===== src/rtl/mem_bus_master.sv =====
// rtl/mem_bus_master.sv - single-outstanding AXI4-Lite master for MMU physical requests
// One request at a time: latch, run AR/R or AW+W/B, then pulse response_enable.

module mem_bus_master (
  input  logic        clk,
  input  logic        rstn,
  input  logic        request_enable,
  input  logic        req_mode,
  input  logic [31:0] req_addr,
  input  logic [31:0] req_wdata,
  input  logic [3:0]  req_wstrb,
  output logic        response_enable,
  output logic [31:0] resp_data,
  output logic        bus_error,
  output logic        busy,
  output logic [31:0] m_axi_araddr,
  output logic [2:0]  m_axi_arprot,
  output logic        m_axi_arvalid,
  input  logic        m_axi_arready,
  input  logic [31:0] m_axi_rdata,
  input  logic [1:0]  m_axi_rresp,
  input  logic        m_axi_rvalid,
  output logic        m_axi_rready,
  output logic [31:0] m_axi_awaddr,
  output logic [2:0]  m_axi_awprot,
  output logic        m_axi_awvalid,
  input  logic        m_axi_awready,
  output logic [31:0] m_axi_wdata,
  output logic [3:0]  m_axi_wstrb,
  output logic        m_axi_wvalid,
  input  logic        m_axi_wready,
  input  logic [1:0]  m_axi_bresp,
  input  logic        m_axi_bvalid,
  output logic        m_axi_bready
);

  typedef enum logic [2:0] {
    IDLE       = 3'd0,
    RADDR      = 3'd1,
    RDATA      = 3'd2,
    WADDR_DATA = 3'd3,
    WRESP      = 3'd4,
    DONE       = 3'd5
  } state_t;

  state_t      state_q, state_d;
  logic [31:0] addr_q, addr_d;
  logic [31:0] wdata_q, wdata_d;
  logic [3:0]  wstrb_q, wstrb_d;
  logic        mode_q, mode_d;
  logic        arvalid_q, arvalid_d;
  logic        rready_q, rready_d;
  logic        awvalid_q, awvalid_d;
  logic        wvalid_q, wvalid_d;
  logic        bready_q, bready_d;
  logic        aw_done_q, aw_done_d;
  logic        w_done_q, w_done_d;
  logic        resp_en_q, resp_en_d;
  logic [31:0] resp_data_q, resp_data_d;
  logic        bus_error_q, bus_error_d;
  logic        complete;
  logic        aw_hs;
  logic        w_hs;

  always_comb begin
    state_d     = state_q;
    addr_d      = addr_q;
    wdata_d     = wdata_q;
    wstrb_d     = wstrb_q;
    mode_d      = mode_q;
    arvalid_d   = arvalid_q;
    rready_d    = rready_q;
    awvalid_d   = awvalid_q;
    wvalid_d    = wvalid_q;
    bready_d    = bready_q;
    aw_done_d   = aw_done_q;
    w_done_d    = w_done_q;
    resp_en_d   = 1'b0;
    resp_data_d = resp_data_q;
    bus_error_d = bus_error_q;
    complete    = 1'b0;
    aw_hs       = awvalid_q & m_axi_awready;
    w_hs        = wvalid_q & m_axi_wready;

    case (state_q)
      IDLE: begin
        if (request_enable) begin
          addr_d  = req_addr;
          wdata_d = req_wdata;
          wstrb_d = req_wstrb;
          mode_d  = req_mode;
          if (req_mode) begin
            state_d   = WADDR_DATA;
            awvalid_d = 1'b1;
            wvalid_d  = 1'b1;
            aw_done_d = 1'b0;
            w_done_d  = 1'b0;
          end else begin
            state_d   = RADDR;
            arvalid_d = 1'b1;
          end
        end
      end
      RADDR: begin
        if (arvalid_q && m_axi_arready) begin
          arvalid_d = 1'b0;
          rready_d  = 1'b1;
          state_d   = RDATA;
        end
      end
      RDATA: begin
        if (m_axi_rvalid) begin
          rready_d = 1'b0;
          complete = 1'b1;
        end
      end
      WADDR_DATA: begin
        // AW and W retire independently; B is only accepted once both have gone.
        if (aw_hs) awvalid_d = 1'b0;
        if (w_hs)  wvalid_d  = 1'b0;
        aw_done_d = aw_done_q | aw_hs;
        w_done_d  = w_done_q | w_hs;
        if (aw_done_d && w_done_d) begin
          state_d  = WRESP;
          bready_d = 1'b1;
        end
      end
      WRESP: begin
        if (m_axi_bvalid) begin
          bready_d = 1'b0;
          complete = 1'b1;
        end
      end
      DONE: begin
        state_d = IDLE;
      end
      default: begin
        state_d = IDLE;
      end
    endcase

    if (complete) begin
      state_d     = DONE;
      resp_en_d   = 1'b1;
      resp_data_d = mode_q ? 32'd0 : m_axi_rdata;
      bus_error_d = mode_q ? (m_axi_bresp != 2'b00) : (m_axi_rresp != 2'b00);
    end
  end

  always_ff @(posedge clk or negedge rstn) begin
    if (!rstn) begin
      state_q     <= IDLE;
      addr_q      <= '0;
      wdata_q     <= '0;
      wstrb_q     <= '0;
      mode_q      <= 1'b0;
      arvalid_q   <= 1'b0;
      rready_q    <= 1'b0;
      awvalid_q   <= 1'b0;
      wvalid_q    <= 1'b0;
      bready_q    <= 1'b0;
      aw_done_q   <= 1'b0;
      w_done_q    <= 1'b0;
      resp_en_q   <= 1'b0;
      resp_data_q <= '0;
      bus_error_q <= 1'b0;
    end else begin
      state_q     <= state_d;
      addr_q      <= addr_d;
      wdata_q     <= wdata_d;
      wstrb_q     <= wstrb_d;
      mode_q      <= mode_d;
      arvalid_q   <= arvalid_d;
      rready_q    <= rready_d;
      awvalid_q   <= awvalid_d;
      wvalid_q    <= wvalid_d;
      bready_q    <= bready_d;
      aw_done_q   <= aw_done_d;
      w_done_q    <= w_done_d;
      resp_en_q   <= resp_en_d;
      resp_data_q <= resp_data_d;
      bus_error_q <= bus_error_d;
    end
  end

  assign busy            = (state_q != IDLE);
  assign response_enable = resp_en_q;
  assign resp_data       = resp_data_q;
  assign bus_error       = bus_error_q;
  assign m_axi_araddr    = addr_q;
  assign m_axi_arprot    = 3'b000;
  assign m_axi_arvalid   = arvalid_q;
  assign m_axi_rready    = rready_q;
  assign m_axi_awaddr    = addr_q;
  assign m_axi_awprot    = 3'b000;
  assign m_axi_awvalid   = awvalid_q;
  assign m_axi_wdata     = wdata_q;
  assign m_axi_wstrb     = wstrb_q;
  assign m_axi_wvalid    = wvalid_q;
  assign m_axi_bready    = bready_q;

endmodule


===== config.mk =====
export PLATFORM = asap7
export DESIGN_NAME = mem_bus_master
export DESIGN_NICKNAME = d
export VERILOG_FILES = /design/src/rtl/mem_bus_master.sv
export SDC_FILE = /design/constraint.sdc
export NUM_CORES = 1
export LEC_CHECK = 0
export BUFFER_PORTS_ARGS = -buffer_cell BUFx2_ASAP7_75t_R
export CAP_MARGIN = 20
export CORE_MARGIN = 1
export CORE_UTILIZATION = 30
export CORNER = WC
export CTS_CLUSTER_SIZE = 8
export DETAILED_ROUTE_END_ITERATION = 6
export SETUP_SLACK_MARGIN = 20.0
export SLEW_MARGIN = 20
export SYNTH_ARGS = -nofsm -noshare
export SYNTH_HDL_FRONTEND = slang
export SYNTH_SLANG_ARGS = --single-unit

===== constraint.sdc =====
# times in ps, capacitances in fF
create_clock -name clk -period 370 [get_ports clk]
set_clock_uncertainty 5 [all_clocks]
set_input_delay 55.5 -clock clk [delete_from_list [all_inputs] [get_ports clk]]
set_output_delay 55.5 -clock clk [all_outputs]
set_load 0.5 [all_outputs]

# Yosys cells after proc, flatten, opt, wreduce, memory -nomap -nowiden
# Index checks and enable logic that the tools add are counted.
op_classes:
  n_reduce_logical: 19
  order_cmp: 0
  n_addsub: 0
  bitwise: 4
  mul: 0
  n_mux: 32
  n_shift: 0
  n_eq_ne: 17
  div_mod_pow: 0
op_table:
  columns: ["operator", "n"]
  rows:
  - ["2-to-1 mux 32 bit", 1]
  - ["!= test 2 bit, second input constant", 9]
  - ["2-to-1 mux 1 bit", 17]
  - ["one-hot mux 1 bit (2 select lines)", 8]
  - ["AND reduction 4 bit", 4]
  - ["2-to-1 mux 3 bit", 4]
  - ["one-hot mux 3 bit (4 select lines)", 1]
  - ["nonzero test 2 bit", 6]
  - ["!= test 3 bit, second input constant", 3]
  - ["AND reduction 3 bit", 3]
  - ["equality test 3 x 2 -> 1 bit, second input constant", 2]
  - ["equality test 3 x 1 -> 1 bit, second input constant", 1]
  - ["equality test 3 bit, second input constant", 1]
  - ["logical NOT 3 bit", 1]
  - ["nonzero test 3 bit", 1]
  - ["bitwise AND 1 bit", 2]
  - ["logical AND 1 bit", 2]
  - ["2-to-1 mux 2 bit", 1]
  - ["!= test 2 x 1 -> 1 bit, second input constant", 1]
  - ["OR 1 bit", 2]
  - ["AND reduction 2 bit", 1]
  - ["OR reduction 2 bit", 1]
word_totals:
  register_bits: 113
  latch_bits: 0
  ramBits: 0
  n_memories: 0
  mem_bits_ro: 0

# Depth between registers and ports, before layout
logic_depth:
  word_depth: 6
  depth_mapped: 7
  depth_no_buf: 6

# Worst setup path before layout
# Ideal clock, no wire load.
synth_timing:
  path_type: "flip-flop to flip-flop"
  startpoint: "register state_q[1]"
  endpoint: "register resp_data_q[22], in the netlist resp_data[22]"
  synth_period_minus_slack_ps: 409.0
  arrival_ps: 370.0
  path_buffers: 1
  path_slack_ps: -39.0
  setup_ps: 34.0
  stages_incl_launch_ff: 8
  t_required_ps: 331.0
  path_cell_list: "DFFASRHQNx1 -> INVx2 -> AND3x1 -> OAI21x1 -> INVx3 -> BUFx6f -> AND3x1 -> AO21x2"
synth_via:
  elab_chain_cells: 2
synth_lines:
  columns: ["item", "line_no", "rtl"]
  rows:
  - ["start, declared", "46", "state_t state_q, state_d;"]
  - ["start signal, assigned", "168", "state_q <= state_d;"]
  - ["equality test 3 bit / equality test 3 x 2 -> 1 bit (equally long branches)", "85", "case (state_q)"]
  - ["one-hot mux 1 bit (2 select lines) *", "85", null]
  - ["end signal, assigned", "181", "resp_data_q <= resp_data_d;"]
  - ["end, declared", "59", "logic [31:0] resp_data_q, resp_data_d;"]
# Mark *: on every way between the ends. The rest lies on a longest branch, timed or not.
# A chain may end at the register's enable or synchronous reset.

# Worst setup path in the final report
layout_timing:
  startpoint: "register state_q[1]"
  endpoint: "register resp_data_q[29], in the netlist resp_data[29]"
# The elaborated chain is that of the path after synthesis.

==> results_dict.tcl <==
set metrics [dict create \
    outcome "complete, but fails checks" \
    violations "negative setup slack" \
    grt_max_degree 34 \
    crit_buf_inv 4 \
    synth-xor-area-share_pct 0 \
    power.density_nw_per_um2 14270 \
    port_buffers 252 \
    syn_area_sq_um 76.66 \
    via_count 7044 \
    fillers 1293 \
    drc 0 \
    slowest_delay_ps 95 \
    dieArea_sq_um 323.5 \
    r2r_setup_slack_ps -21 \
    irDropWorstVdd_uv 5170 \
    yosys.area_share.simple_pct 14.38 \
    place_congestion 0.5572 \
    fin_crit_sh_pct 105.8 \
    rsz0062_at_grt "yes" \
    grt.overflow.total 0 \
    synth.avg_cell_area_sq_um 0.1409 \
    p_leak_nw 1537 \
    ys_seq_area_share_pct 55.88 \
    drive_above_1_share_pct 59.83 \
    reg2reg_from "state_q[1]$_DFFE_PN0P_" \
    htreeDepth 4 \
    crit_type "flip-flop to flip-flop" \
    wl_per_cell_um 1.729 \
    cts_buffers 17 \
    worstSetupStartpointType "flip-flop" \
    synth-seq-cells 113 \
    synth_cell_types 29 \
    start_util_pct 30.73 \
    max_cap_viol_count 0 \
    reg2reg_to "resp_data[29]$_DFFE_PN0P_" \
    fin_area_sq_um 134.5 \
    grt_pass1_vias 6922 \
    area_delta_synth_final_pct 75.39 \
    drt-pass1-iter-count 3 \
    rr_worst_depth 8 \
    worstSetupPathDepth 8 \
    maxSlewViolCount 0 \
    fin_crit_ps 391.4 \
    core-area_sq_um 249.5 \
    final_nets 1275 \
    multi_input_area_sq_um 27.54 \
    drt-initial-drc-count 87 \
    required_ps 453 \
    path_cells "BUFx3, INVx2, AND3x2, OAI21x1, INVx3, BUFx2, AND3x1, AO21x2" \
    cts_tree "done" \
    hold_class "input port to flip-flop" \
    grt_pass1_wl_mm 3.356 \
    clk_pin_slew_worst_paths_ps 22 \
    relSlewSlack_pct 50.37 \
    drtAntennaViolNets 0 \
    rows 58 \
    clkSinkCount 113 \
    dp_hpwl_mm 1.484 \
    die_w_um 17.99 \
    antenna_cells 0 \
    end_kind "flip-flop" \
    synthAdderAreaFrac_pct 0 \
    cp_max_fo 7 \
    vias_per_cell 5.456 \
    ios 259 \
    yosysWarningCount 1 \
    grt_use_total_pct 8.104 \
    setup_tns_ps -591.7 \
    clk_path_buf_depth 2 \
    tightest_slew_ps 158.8 \
    synth_compound_area_share_pct 15.46 \
    die_y_um 17.99 \
    hold_viol_final 0 \
    setup_ws_ps -21.43 \
    arrival_ps 475 \
    critPathTopFamily "buffers and inverters" \
    fmax_mhz 2555 \
    seq_area_sq_um 42.84 \
    startpoint "state_q[1]$_DFFE_PN0P_" \
    clockRootBuffer "BUFx4" \
    critPathCapture "resp_data[29]$_DFFE_PN0P_" \
    routed_wl_mm 2.232 \
    clk_latency_ps 122 \
    synth_comb_area_leader "compound AO/OA/AOI/OAI gates" \
    setup_viol 46 \
    syn_inst 544 \
    worst_path_max_delay_cell "DFFASRHQNx1" \
    place_area_sq_um 102.5 \
]
## cell usage in the layout, fill, tap and decap left out, drive strengths merged
cell	instances
BUF	568
INV	126
DFFASRHQN	113
TIEHI	113
AO21	104
NOR2	69
AND3	39
TIELO	6
NAND2	6
OA21	5
AND2	5
OR3	4
AOI21	3
OAI21	2
AO22	2
AO221	2
AO32	2
AOI211	2
OR2	2
OAI22	1
NOR3	1
## stage by stage
stage | power (mW) | std cells | hold WS [ps] | setup WS, ps | util, %
finish | 1.918 | 1291 | 7.748 | -21.43 | 53.90
global route | 1.994 | 1291 | 0.2138 | -31.41 | 53.90
CTS | 1.759 | 1248 | 0.7930 | -19.22 | 50.26
detailed placement | 1.319 | 998 | 77.61 | 2.448 | 41.08
global placement | 1.314 | 998 | 77.71 | 3.698 | 41.08
floorplan | 1.099 | 661 | 22.25 | -36.28 | -
## tightest hold or removal path, delay by kind of cell
family / cells / cell delay [ps]
AOI/OAI and AO/OA: 1 / 29
buffers and inverters: 2 / 50
and+or+nand+nor: 1 / 23
## repair_timing
action | CTS | global route
cloned | 9 | 4
setup buffers | 26 | 27
resized for setup | 43 | 145
hold endpoints to repair | 141 | 10
setup endpoints to repair | 139 | 162
pin swaps | 1 | 16
hold buffers | 183 | 10
## cell families after synthesis
logic type,count (synthesis)
other,2
DFF,113
and+or+nand+nor,123
AOI/OAI and AO/OA,123
buffers and inverters,183
## power breakdown
part | switching [mW] | internal (mW)
logic | 0.412 | 0.599
registers | 0.0955 | 0.487
clock network | 0.128 | 0.195
## flip-flops by register name (all words and copies together) (netlist names)
signal / count
m_axi_araddr: 32
m_axi_arvalid: 1
mode_q: 1
w_done_q: 1
m_axi_wdata: 32
m_axi_bready: 1
m_axi_wstrb: 4
state_q: 3
bus_error: 1
m_axi_wvalid: 1
m_axi_rready: 1
resp_data: 32
m_axi_awvalid: 1
aw_done_q: 1
response_enable: 1
## synthesized netlist by cell type, drive strengths merged
cell / number / area share, %
INV: 116 / 6.7
DFFASRHQN: 113 / 56
AO21: 104 / 12
NOR2: 69 / 7.9
BUF: 67 / 7.5
AND3: 39 / 4.5
NAND2: 6 / 0.68
OA21: 5 / 0.67
OR3: 4 / 0.46
AOI21: 3 / 0.46
AND2: 2 / 0.30
AO221: 2 / 0.38
AO22: 2 / 0.34
AO32: 2 / 0.30
AOI211: 2 / 0.46
OAI21: 2 / 0.30
OR2: 2 / 0.23
NOR3: 1 / 0.38
OAI22: 1 / 0.19
TIEHI: 1 / 0.057
TIELO: 1 / 0.057
## worst min-delay path by stage
stage                          startpoint                           end  slack, ps  cells past startpoint
after floorplan                      rstn         aw_done_q$_DFFE_PN0P_         22                      0
after global placement               rstn  m_axi_araddr[21]$_DFFE_PN0P_         78                      1
after detailed placement             rstn      m_axi_rready$_DFFE_PN0P_         78                      1
after CTS                  m_axi_rdata[0]      resp_data[0]$_DFFE_PN0P_        0.8                      4
after global routing      m_axi_rdata[20]     resp_data[20]$_DFFE_PN0P_        0.2                      4
final                      m_axi_rdata[9]      resp_data[9]$_DFFE_PN0P_          8                      4
## metal layers
metal  up-vias  wire length, um  track usage [%]
M7           -                1                0
M6           2                0                0
M5           4              138            3.535
M4         170              196            3.070
M3         445             1135            16.59
M2        3666              759            16.63
M1        2757                -                -
## cell type report
| type | instances | area share (%) |
|---|---|---|
| Clock buffer | 22 | 3.145 |
| Multi-Input combinational cell | 249 | 20.48 |
| Clock inverter | 10 | 0.6615 |
| Inverter | 116 | 3.947 |
| Sequential cell | 113 | 31.86 |
| Timing Repair Buffer | 546 | 33.52 |
| Tie cell | 119 | 3.871 |
| Tap cell | 116 | 2.516 |
Power figures use the tool's default switching activity.
